[src/rtl/lsu_ctrl.sv]
// Load/store unit controller: validates a byte-addressed request, drives a
// word-organised RAM with lane-replicated store data, and returns extended load data.
module lsu_ctrl #(
  parameter int ADDR_W = 32
) (
  input  logic              clk,
  input  logic              rst,
  input  logic              req_valid,
  output logic              req_ready,
  input  logic              req_we,
  input  logic [2:0]        req_funct3,
  input  logic [ADDR_W-1:0] req_addr,
  input  logic [31:0]       req_wdata,
  output logic [2:0]        mem_mode,
  output logic [1:0]        mem_cs,
  output logic              mem_we,
  output logic [ADDR_W-3:0] mem_addr,
  output logic [31:0]       mem_wdata,
  input  logic [31:0]       mem_rdata,
  output logic              rsp_valid,
  output logic [31:0]       rsp_rdata,
  output logic              rsp_err
);

  typedef enum logic [2:0] {
    S_IDLE,
    S_WRITE,
    S_READ,
    S_CAPTURE,
    S_RESP,
    S_ERR
  } state_e;

  state_e              state_q, state_d;
  logic                we_q, we_d;
  logic [2:0]          funct3_q, funct3_d;
  logic [ADDR_W-1:0]   addr_q, addr_d;
  logic [31:0]         wdata_q, wdata_d;
  logic [31:0]         rdata_q, rdata_d;

  logic                req_illegal;
  logic [7:0]          ld_byte;
  logic [15:0]         ld_half;
  logic [31:0]         ld_ext;

  always_ff @(posedge clk or posedge rst) begin
    if (rst) begin
      state_q  <= S_IDLE;
      we_q     <= 1'b0;
      funct3_q <= 3'b000;
      addr_q   <= '0;
      wdata_q  <= '0;
      rdata_q  <= '0;
    end else begin
      state_q  <= state_d;
      we_q     <= we_d;
      funct3_q <= funct3_d;
      addr_q   <= addr_d;
      wdata_q  <= wdata_d;
      rdata_q  <= rdata_d;
    end
  end

  // Alignment and encoding check on the incoming request; only the low address bits matter.
  always_comb begin
    req_illegal = 1'b1;
    case (req_funct3)
      3'b000:  req_illegal = 1'b0;
      3'b001:  req_illegal = req_addr[0];
      3'b010:  req_illegal = (req_addr[1:0] != 2'b00);
      3'b100:  req_illegal = req_we;
      3'b101:  req_illegal = req_we | req_addr[0];
      default: req_illegal = 1'b1;
    endcase
  end

  always_comb begin
    ld_byte = mem_rdata[7:0];
    case (addr_q[1:0])
      2'b00:   ld_byte = mem_rdata[7:0];
      2'b01:   ld_byte = mem_rdata[15:8];
      2'b10:   ld_byte = mem_rdata[23:16];
      default: ld_byte = mem_rdata[31:24];
    endcase
    ld_half = addr_q[1] ? mem_rdata[31:16] : mem_rdata[15:0];
    ld_ext  = mem_rdata;
    case (funct3_q)
      3'b000:  ld_ext = {{24{ld_byte[7]}}, ld_byte};
      3'b001:  ld_ext = {{16{ld_half[15]}}, ld_half};
      3'b100:  ld_ext = {24'h000000, ld_byte};
      3'b101:  ld_ext = {16'h0000, ld_half};
      default: ld_ext = mem_rdata;
    endcase
  end

  always_comb begin
    state_d  = state_q;
    we_d     = we_q;
    funct3_d = funct3_q;
    addr_d   = addr_q;
    wdata_d  = wdata_q;
    rdata_d  = rdata_q;
    case (state_q)
      S_IDLE: begin
        if (req_valid) begin
          we_d     = req_we;
          funct3_d = req_funct3;
          addr_d   = req_addr;
          wdata_d  = req_wdata;
          rdata_d  = '0;
          if (req_illegal)  state_d = S_ERR;
          else if (req_we)  state_d = S_WRITE;
          else              state_d = S_READ;
        end
      end
      S_WRITE:   state_d = S_RESP;
      S_READ:    state_d = S_CAPTURE;
      S_CAPTURE: begin
        rdata_d = ld_ext;
        state_d = S_RESP;
      end
      S_RESP:    state_d = S_IDLE;
      S_ERR:     state_d = S_IDLE;
      default:   state_d = S_IDLE;
    endcase
  end

  // Memory-side fields come straight from the latched request for the whole transaction.
  always_comb begin
    req_ready = (state_q == S_IDLE);
    mem_mode  = 3'b000;
    mem_cs    = 2'b00;
    mem_addr  = '0;
    mem_wdata = '0;
    mem_we    = (state_q == S_WRITE);
    rsp_valid = (state_q == S_RESP) || (state_q == S_ERR);
    rsp_err   = (state_q == S_ERR);
    rsp_rdata = (state_q == S_RESP) ? rdata_q : 32'h0000_0000;
    if (state_q != S_IDLE) begin
      mem_cs   = addr_q[1:0];
      mem_addr = addr_q[ADDR_W-1:2];
      case (funct3_q[1:0])
        2'b00: begin
          mem_mode  = 3'b001;
          mem_wdata = {4{wdata_q[7:0]}};
        end
        2'b01: begin
          mem_mode  = 3'b010;
          mem_wdata = {2{wdata_q[15:0]}};
        end
        2'b10: begin
          mem_mode  = 3'b100;
          mem_wdata = wdata_q;
        end
        default: begin
          mem_mode  = 3'b000;
          mem_wdata = '0;
        end
      endcase
    end
  end

endmodule
[config.mk]
export PLATFORM = asap7
export DESIGN_NAME = lsu_ctrl
export DESIGN_NICKNAME = d
export VERILOG_FILES = /design/src/rtl/lsu_ctrl.sv
export SDC_FILE = /design/constraint.sdc
export NUM_CORES = 1
export LEC_CHECK = 0
export BUFFER_PORTS_ARGS = -buffer_cell BUFx2_ASAP7_75t_R
export CAP_MARGIN = 20
export CELL_PAD_IN_SITES_DETAIL_PLACEMENT = 1
export CELL_PAD_IN_SITES_GLOBAL_PLACEMENT = 1
export CORE_ASPECT_RATIO = 0.75
export CORE_UTILIZATION = 34
export CORNER = BC
export CTS_BUF_LIST = BUFx16f_ASAP7_75t_R
export DETAILED_ROUTE_END_ITERATION = 7
export GPL_ROUTABILITY_DRIVEN = 0
export PLACE_DENSITY = 0.7
export SLEW_MARGIN = 10
export SYNTH_ARGS = -nofsm -noshare
export SYNTH_HDL_FRONTEND = slang
export SYNTH_SLANG_ARGS = --single-unit
[constraint.sdc]
# times in ps, capacitances in fF
create_clock -name clk -period 540 [get_ports clk]
set_input_delay 81 -clock clk [delete_from_list [all_inputs] [get_ports clk]]
set_output_delay 81 -clock clk [all_outputs]
set_load 0.5 [all_outputs]
* Word-level counts from Yosys, hierarchy flattened
Cells that the tools add are included.
W data, S select, Z words.
** Cells by class
- Equal/unequal tests :: 17
- Muxes and demuxes :: 17
- Bitwise gates (word level) :: 1
- Reduce and logical (&&, ||, !) cells :: 12
** Operators with widths (count)
- $pmux W32 S4 :: 1
- $mux W32 :: 3
- $pmux W32 S3 :: 1
- $pmux W32 S2 :: 1
- $mux W30 :: 1
- $pmux W8 S3 :: 1
- $eq A3 B3 Y1 const B :: 6
- $pmux W3 S3 :: 2
- $mux W16 :: 1
- $eq A3 B1 Y1 const B :: 3
- $eq A3 B2 Y1 const B :: 3
- $logic_not A3 Y1 :: 3
- $mux W3 :: 3
- $pmux W1 S5 :: 1
- $eq A2 B1 Y1 const B :: 2
- $eq A2 B2 Y1 const B :: 2
- $logic_not A2 Y1 :: 2
- $mux W2 :: 2
- $reduce_and A2 Y1 :: 2
- $reduce_bool A2 Y1 :: 2
- $reduce_bool A3 Y1 :: 1
- $ne A2 B2 Y1 const B :: 1
- $reduce_or A2 Y1 :: 1
- $logic_or A1 B1 Y1 :: 1
- $or A1 B1 Y1 :: 1
** Storage, ports and cells
- Register bits :: 102
- Bits of input ports :: 103
- Output and inout bits :: 103
- Logic and storage cells :: 52

* Depth between registers and ports, before layout
Gate-level depths: netlist of run 1.
- Word-level depth :: 5
- Gate-level depth with buffers :: 9
- Mapped depth without buffers :: 6

* Worst setup path before layout of run 1
Ideal clock, no wire load.
- Path kind :: register -> output
- From :: register state_q[0]
- To :: output port mem_addr[10]
- Arrival :: 177.4 ps
- Data required time :: 459.0 ps
- Setup slack :: 281.6 ps
- Cell stages (with the launch flop) :: 7
- Path buffers :: 2
- Cells stage by stage :: DFFASRHQNx1 -> INVx1 -> OR3x2 -> INVx3 -> BUFx2 -> BUFx3 -> NOR2x1
** On the way
- Word-level cells in the longest chain between the ends :: 2
** Ends and longest elaborated chain
- start, declared :: line 34 : state_e state_q, state_d;
- start signal, assigned :: line 55 : state_q <= state_d;
- $reduce_bool A3 Y1 :: line 139 : if (state_q != S_IDLE) begin
- $mux W30 :: line 139
- end, declared :: line 17 : output logic [ADDR_W-3:0] mem_addr,
No other way between the ends.

* Worst setup path in the final report of run 1
- From :: register funct3_q[1]
- To :: output port mem_wdata[22]
** On the way
- Word-level cells in the longest chain between the ends :: 3
- Elaborated cells on any way between the ends :: 5
- Those cells by class :: 2 x eq/ne; 2 x mux; 1 x reduce/logical
** Ends and longest elaborated chain
- start, declared :: line 36 : logic [2:0] funct3_q, funct3_d;
- start signal, assigned :: line 57 : funct3_q <= funct3_d;
- $eq A2 B2 Y1 (tied with other cells) :: line 142 : case (funct3_q[1:0])
- $pmux W32 S3 * :: line 142
- $mux W32 * :: line 139
- end, declared :: line 18 : output logic [31:0] mem_wdata,
Every way passes the cells marked *; elsewhere a longest branch is shown, timed or not.

==> reports/qor.yml, run 1 <==
finalHoldViolCount: 0
cp.required_ps: 459
drc: 0
core-area_um2: 257
wl_um: 2420
worst_pin_slew_ps: 226
ys.flop_type: "DFFASRHQNx1"
synth.most_common_cell: "OA21x2"
power_density_nw_per_um2: 16700
dpl.hpwl_um: 1860
htree_levels: 3
first_pass_iters: 4
whs_path_depth: 1
synth_area_leaders: "DFFASRHQNx1 (43%), OA21x2 (12%), NOR2x1 (9.7%)"
clock-root-buffer: "BUFx16f"
yosysUniqueCellTypes: 27
grt_pass1_vias: 6490
syn_avg_cell_area_um2: 0.140
grt_max_degree: 72
reg2regPathDepth: 7
timing.setup.tns_ps: 0
clk_transition_reported_paths_ps: 11
slew_headroom_pct: 29.5
synth_seq_cells: 102
start_kind: "flop"
critPathMaxFanout: 40
n_antenna_cell: 0
final.period_utilization_pct: 79.1
p_clk_share_pct: 15.8
p_int_mw: 1.12
swShare_pct: 40.2
final_nets: 1010
num_vias: 6781
setup_viol: 0
status: "complete, no violations"
cts_resized: 0
synth_cells: 634
syn_to_final_growth_pct: 26.0
drtIter0Drc: 243
seq_area_frac_synth_pct: 43.4
cts_tree: "done"
cts_max_path_buffers: 2
pwr-share-comb_pct: 53.4
yosys_warnings: 1
cts_hold_buf: 0
die_h_um: 16.0
wire_per_inst_um: 2.39
numCtsBuffers: 9
dieArea_um2: 331
final_antenna_net_count: 0
grt_overflow_total: 0
fin_skew_ps: 3.33
core.rowCount: 51
rsz0062_at_grt: "false"
layout-drive-gt1-share_pct: 44.2
grt_use_total_pct: 8.86
fmax_mhz: 2340
synthTopCellsByCount: "OA21x2 (103), DFFASRHQNx1 (102), NOR2x1 (99)"
async_flop_share_pct: 100
synth_area_um2: 89.0
port_buffers: 205
postCtsSetupRepairBufs: 0
die_x_um: 20.7
path_class: "reg2out"
clk_latency_ps: 39
drt-vias-per-instance: 6.69
cts.sinks: 102
synth_top_area_share_pct: 43.4
slew_viol_final: 0
period_needed_ps: 427
final_core_util_pct: 43.7
worstSetupEndpointType: "output pin"
grt_pass1_wl_um: 3730
synth_top_area_cell: "DFFASRHQNx1"
num_io_pins: 206
p_leak_nw: 57.1
start_util_pct: 34.7
switchingPower_mw: 0.752
ir_worst_vdd_v: 0.00547
hp-class: "reg2reg"
arrival_ps: 346
seq_power_share_pct: 30.8
maxCapViolCount: 0
[logic make-up after synthesis]
logic type	count (synthesis)	synth area share, %
flip-flops	102	43.4
AND/OR/NAND/NOR	247	24.4
AO/OA/AOI/OAI	219	26.4
buffers and inverters	65	5.80
other	1	0.0491
[path summary, 6_finish.rpt]
kind	slack (ps)	from	endpoint
setup / recovery	113	funct3_q[1]	mem_wdata[22]
hold / removal	40	rdata_q[12]	rdata_q[12]
setup reg to reg	139	state_q[0]	wdata_q[23]
hold reg to reg	40	rdata_q[12]	rdata_q[12]
max in group asynchronous	383	rst	wdata_q[14]
min in group asynchronous	57	rst	addr_q[23]
[power by group through the flow]
| stage | registers (mW) | logic [mW] | clock network [mW] |
|---|---|---|---|
| after global placement | 0.579 | 0.997 | 0 |
| after floorplan | 0.550 | 0.808 | 0 |
| after detailed placement | 0.578 | 1.00 | 0 |
| after global routing | 0.583 | 1.05 | 0.308 |
| final | 0.575 | 0.998 | 0.295 |
| after CTS | 0.575 | 1.00 | 0.299 |
[worst max-delay path: stages, from the launching register on]
cell and delay [ps]:
DFFASRHQNx1 39, BUFx3 43, INVx1 88, NAND2x1 62, OA21x2 27, NOR2x1 7
BUFx2 19
[sequential cells by signal, summed over array words and instances, names as in the netlist]
register and cells:
addr_q 32, wdata_q 32, state_q 3, funct3_q 3
rdata_q 32
[cell type report]
type / count / area [um^2]
multi-input cells: 466 / 45.2
inverters: 14 / 0.685
tie cells: 102 / 4.46
fillers: 1709 / 144
clock inverters: 7 / 1.57
flip-flops and latches: 102 / 38.7
well taps: 102 / 2.97
clock buffers: 9 / 2.89
repair buffers: 212 / 15.7
[metrics by stage]
| stage | total power [mW] | hold WS, ps | instance area [um^2] | instances | worst slack [ps] |
|---|---|---|---|---|---|
| after floorplan | 1.36 | 38.2 | 93.5 | 735 | 272 |
| after global placement | 1.58 | 39.9 | 108 | 998 | 157 |
| after detailed placement | 1.58 | 40.3 | 108 | 998 | 151 |
| after CTS | 1.88 | 40.5 | 112 | 1014 | 120 |
| after global routing | 1.94 | 41.8 | 112 | 1014 | 97.4 |
| final | 1.87 | 40.2 | 112 | 1014 | 113 |
[routing by layer]
metal / up-vias / GRT usage, % / routed length, um
M7: - / 0 / 0
M1: 2555 / - / -
M6: 0 / 0 / 0
M4: 103 / 4.58 / 284
M2: 3731 / 22.2 / 1060
M3: 392 / 14.8 / 993
M5: 0 / 2.32 / 89
[cells in the final DEF (no fill, tap or decap), drive strengths merged]
cell | Yosys | final
AOI211 | 1 | 1
OR3 | 8 | 8
AO22 | 1 | 1
AO21 | 37 | 37
OAI22 | 9 | 9
INV | 14 | 17
OR4 | 1 | 1
BUF | 51 | 221
AO211 | 1 | 1
AO221 | 2 | 2
OA21 | 103 | 103
AOI21 | 5 | 5
OA211 | 14 | 14
OAI21 | 46 | 46
OR2 | 9 | 9
TIEHI | 1 | 102
CKINVDC | 0 | 4
DFFASRHQN | 102 | 102
AND2 | 42 | 42
AND3 | 13 | 13
NAND2 | 75 | 75
NOR2 | 99 | 99
Note: power is estimated with default switching activity, not from simulation.
==> run 2: changes to the inputs <==
clock period = 428 ps   (was 540 ps; I/O delays follow)
==> reports/qor.yml, run 2 (synthesized netlist as in run 1, its figures left out) <==
grt_pass1_wl_um: 3700  # -0.83%
slew_headroom_pct: 26.3  # -3.2 points
final_antenna_net_count: 0  # unchanged
numCtsBuffers: 9  # unchanged
clock-root-buffer: "BUFx16f"
period_needed_ps: 366
die_h_um: 16.0  # unchanged
cts_max_path_buffers: 2  # unchanged
status: "complete, no violations"
dpl.hpwl_um: 1870  # +0.58%
fin_skew_ps: 3.13  # -0.197 ps
clk_transition_reported_paths_ps: 15  # +4 ps
num_io_pins: 206  # unchanged
setup_viol: 0  # unchanged
start_util_pct: 34.7  # unchanged
num_vias: 6823  # +0.62%
path_class: "reg2reg"
cpPeakStageDelay_ps: 58  # -29 ps
cts_tree: "done"
syn_to_final_growth_pct: 26.0  # about the same
cts_resized: 0  # unchanged
dp.cells: 998  # unchanged
cts_hold_buf: 0  # unchanged
wire_per_inst_um: 2.41  # +0.87%
n_antenna_cell: 0  # unchanged
hp-class: "in2reg"
core-area_um2: 257  # unchanged
drc: 0  # unchanged
fmax_mhz: 2730
largestRegisters: "addr_q (32), rdata_q (32), wdata_q (32)"
p_leak_nw: 57.5  # +0.80%
clk_latency_ps: 39  # about the same
hold_ws_ps: 36.0  # -4.26 ps
grt_max_degree: 124  # +72%
fill_cells: 1683  # -1.5%
drt-vias-per-instance: 6.73  # +0.62%
arrival_ps: 391  # +45 ps
grt_overflow_total: 0  # unchanged
finalNonFillerCells: 1014  # unchanged
cts.sinks: 102  # unchanged
slew_viol_final: 0  # unchanged
core.rowCount: 51  # unchanged
path_cells: "INVx1 -> OR3x2 -> INVx3 -> NAND2x2 -> BUFx24 -> NAND2x1 -> OA21x2"
grt_pass1_vias: 6434  # -0.86%
worst_pin_slew_ps: 236  # +10.2 ps
critPathMaxFanout: 123  # +210%
maxCapViolCount: 0  # unchanged
layout_commonest_cell: "BUFx2"
postCtsSetupRepairBufs: 0  # unchanged
die_x_um: 20.7  # unchanged
timing.setup.tns_ps: 0  # unchanged
cp.required_ps: 453  # -6 ps
first_pass_iters: 3  # -1
rsz0062_at_grt: "false"
grt_use_total_pct: 8.86  # about the same
final.period_utilization_pct: 85.5
final_nets: 1010  # unchanged
power_density_nw_per_um2: 21000  # +26%
dieArea_um2: 331  # unchanged
slowest_stage: "DFFASRHQNx1"
drtIter0Drc: 238  # -2.1%
worstSetupEndpointType: "flop"
ir_worst_vdd_v: 0.00540  # -1.3%
final_area_um2: 112  # about the same
wl_um: 2440  # +0.87%
placed_area_um2: 108  # +0.22%
mostFrequentLayoutCells: "BUFx2 (205), OA21x2 (103), DFFASRHQNx1 (102), TIEHIx1 (102), NOR2x1 (99)"
htree_levels: 3  # unchanged
layout-drive-gt1-share_pct: 44.2  # unchanged
finalHoldViolCount: 0  # unchanged
start_kind: "flop"
port_buffers: 205  # unchanged
==> run 2: per-layer routing <==
layer	GRT usage (%)	vias up	wire, um
M2	22.0	3735	1050
M6	0	0	0
M7	0	-	0
M3	14.8	427	996
M5	2.49	0	97
M4	4.62	106	299
M1	-	2555	-
==> run 2: through the flow <==
step | total power, mW | setup WS (ps) | utilization, %
6_report | 2.35 | 61.9 | 43.7
5_1_grt | 2.43 | 56.7 | 43.7
4_1_cts | 2.36 | 69.6 | 43.7
3_5_place_dp | 1.98 | 115 | 42.1
3_3_place_gp | 1.98 | 120 | 42.1
2_1_floorplan | 1.71 | 176 | -
==> run 2: final timing paths <==
kind	startpoint	end	slack (ps)	cells past startpoint
max in group asynchronous	rst	wdata_q[2]	277	3
setup reg to reg	state_q[2]	addr_q[28]	62	7
setup / recovery	state_q[2]	addr_q[28]	62	7
min in group asynchronous	rst	addr_q[23]	36	2
hold reg to reg	rdata_q[7]	rdata_q[7]	41	1
hold / removal	req_addr[24]	addr_q[24]	36	2
==> run 2: critical path: cells and delay by family, from the launching register on <==
kind                   cells  cell delay, ps
and+or+nand+nor            3             102
buffers and inverters      3              90
DFF                        1              58
AOI/OAI and AO/OA          1              20
==> run 2: power by group <==
part           leakage [nW]  switching [mW]  internal (mW)  total (mW)
registers              11.8           0.174          0.555       0.729
clock network          3.57           0.164          0.205       0.369
logic                  42.1           0.607          0.647        1.25
==> run 2: layout make-up <==
class,instances,area (um^2),area share (%)
multi-input cells,466,45.2,40.3
tie cells,102,4.46,3.98
clock buffers,9,2.89,2.57
well taps,102,2.97,2.65
flip-flops and latches,102,38.7,34.5
inverters,14,0.685,0.611
clock inverters,7,1.37,1.22
repair buffers,212,16.0,14.2
==> run 3: changes to the inputs <==
CORE_ASPECT_RATIO = 1.5   (was 0.75)
SLEW_MARGIN = not set   (was 10)
==> reports/qor.yml, run 3 (synthesized netlist as in run 1, its figures left out) <==
status: "complete, no violations"
final_antenna_net_count: 0  # unchanged
final_area_um2: 114  # +1.4%
maxCapViolCount: 0  # unchanged
layout_commonest_cell: "BUFx2"
power_density_nw_per_um2: 20600  # -1.7%
r2r_end: "wdata_q[14]"
largestRegisters: "addr_q (32), rdata_q (32), wdata_q (32)"
cts_hold_buf: 0  # unchanged
critPathMaxFanout: 37  # -70%
first_pass_iters: 4  # +1
swShare_pct: 40.2  # about the same
drt-vias-per-instance: 6.39  # -5.1%
fin_skew_ps: 3.00  # -0.131 ps
timing.setup.tns_ps: 0  # unchanged
reg2regPathDepth: 7  # unchanged
hp-class: "in2reg"
slew_headroom_pct: 33.1  # +6.8 points
setup_viol: 0  # unchanged
n_antenna_cell: 0  # unchanged
grt_pass1_wl_um: 3700  # unchanged
syn_to_final_growth_pct: 27.7
die_h_um: 21.8  # +36%
cpPeakStageDelay_ps: 54  # -4 ps
multiInputGateArea_um2: 45.2  # unchanged
finalNonFillerCells: 1062  # +4.7%
grt_overflow_total: 0  # unchanged
wl_um: 2420  # -1.1%
num_vias: 6784  # -0.57%
dieArea_um2: 332  # +0.20%
worst_pin_slew_ps: 214  # -21.7 ps
drc: 0  # unchanged
path_buf_inv: 4  # +1
core-area_um2: 260  # +1.2%
path_cells: "INVx1 -> OR3x2 -> INVx3 -> BUFx6f -> NOR2x1 -> BUFx2"
dpl.hpwl_um: 1900  # +1.7%
fin_ws_ps: 76.3  # +14.4 ps
placed_area_um2: 109  # +1.4%
hold_ws_ps: 37.6  # +1.63 ps
worst_r2r_startpoint: "state_q[0]"
dp.cells: 1046  # +4.8%
rsz0062_at_grt: "false"
p_clk_share_pct: 15.8  # about the same
cp.required_ps: 364  # -89 ps
power_mw: 2.34  # -0.32%
start_util_pct: 34.3  # -0.42 points
finalHoldViolCount: 0  # unchanged
final_core_util_pct: 43.8  # +0.051 points
regArea_um2: 38.7  # unchanged
p_int_mw: 1.40  # -0.32%
htree_levels: 3  # unchanged
layout-drive-gt1-share_pct: 44.4  # +0.24 points
grt_pass1_vias: 6743  # +4.8%
die_x_um: 15.2  # -26%
arrival_ps: 287  # -104 ps
switchingPower_mw: 0.943  # -0.33%
post-place-ws_ps: 130  # +15.0 ps
cts_tree: "done"
path_delay_family: "buffers and inverters"
clk_transition_reported_paths_ps: 13  # -2 ps
ir_worst_vdd_v: 0.00411  # -24%
grt_max_degree: 51  # -59%
wire_per_inst_um: 2.28  # -5.5%
grt_use_total_pct: 8.97  # +0.11 points
num_io_pins: 206  # unchanged
core.rowCount: 73  # +43%
worstSetupEndpointType: "output pin"
port_buffers: 205  # unchanged
seq_power_share_pct: 30.7  # -0.3 points
fill_cells: 1729  # +2.7%
crit_start: "state_q[0]"
cts.sinks: 102  # unchanged
clock-root-buffer: "BUFx16f"
path_class: "reg2out"
final_nets: 1014  # +0.40%
drtIter0Drc: 118  # -50%
postCtsSetupRepairBufs: 0  # unchanged
cts_resized: 0  # unchanged
mostFrequentLayoutCells: "BUFx2 (205), OA21x2 (103), DFFASRHQNx1 (102), TIEHIx1 (102), NOR2x1 (99)"
start_kind: "flop"
period_needed_ps: 352  # -14.4 ps
cts_max_path_buffers: 2  # unchanged
whs_path_depth: 2  # unchanged
hold_end: "addr_q[4]"
slowest_stage: "DFFASRHQNx1"
clk_latency_ps: 39  # about the same
slew_viol_final: 0  # unchanged
numCtsBuffers: 9  # unchanged
rrSetupSlack_ps: 128  # +66 ps
final.period_utilization_pct: 82.2  # -3.4 points
pwr-share-comb_pct: 53.5  # +0.2 points
fmax_mhz: 2840  # +4.1%
p_leak_nw: 57.6  # +0.15%
min-delay-start: "req_addr[4]"
run 3: changes by cell type in the layout (fill, tap and decap cells not counted):
cell / before / now
INVx4: 1 / 2
INVx5: 2 / 1
BUFx6f: 1 / 5
BUFx24: 1 / 0
INVx3: 1 / 2
INVx2: 4 / 3
BUFx3: 5 / 6
run 3: power groups by stage:
stage                     Sequential [mW]  Combinational (mW)  Clock (mW)
after floorplan                     0.694                1.02           0
after global placement              0.729                1.26           0
after detailed placement            0.729                1.26           0
after CTS                           0.723                1.27       0.374
after global routing                0.733                1.32       0.386
final                               0.720                1.25       0.370
run 3: worst reg2reg max path: cells and delay by family, from the launching register on:
kind            cells  stage delay, ps
compound gates      1              17
buf+inv             3             108
flops               1              54
simple gates        3             106
run 3: area by class of cell:
type                    instances  share of cell area (%)
clock buffers                   9                    2.54
well taps                     146                    3.74
multi-input cells             466                    39.7
flip-flops and latches        102                    34.0
tie cells                     102                    3.92
inverters                      14                   0.603
clock inverters                 7                    1.21
repair buffers                216                    14.2
run 3: metal layers:
layer	up-vias	track usage, %	routed length, um
M7	-	0	0
M6	0	0	0
M5	4	3.59	134
M4	114	4.03	233
M3	354	19.1	1250
M2	3749	17.0	804
M1	2563	-	-
run 3: worst max path at each step:
| stage | to | cells after the start |
|---|---|---|
| 3_3_place_gp | mem_addr[17] | 6 |
| 3_5_place_dp | mem_addr[25] | 6 |
| 2_1_floorplan | addr_q[0] | 1 |
| 6_report | mem_addr[25] | 6 |
| 5_1_grt | mem_addr[25] | 6 |
| 4_1_cts | mem_addr[25] | 6 |
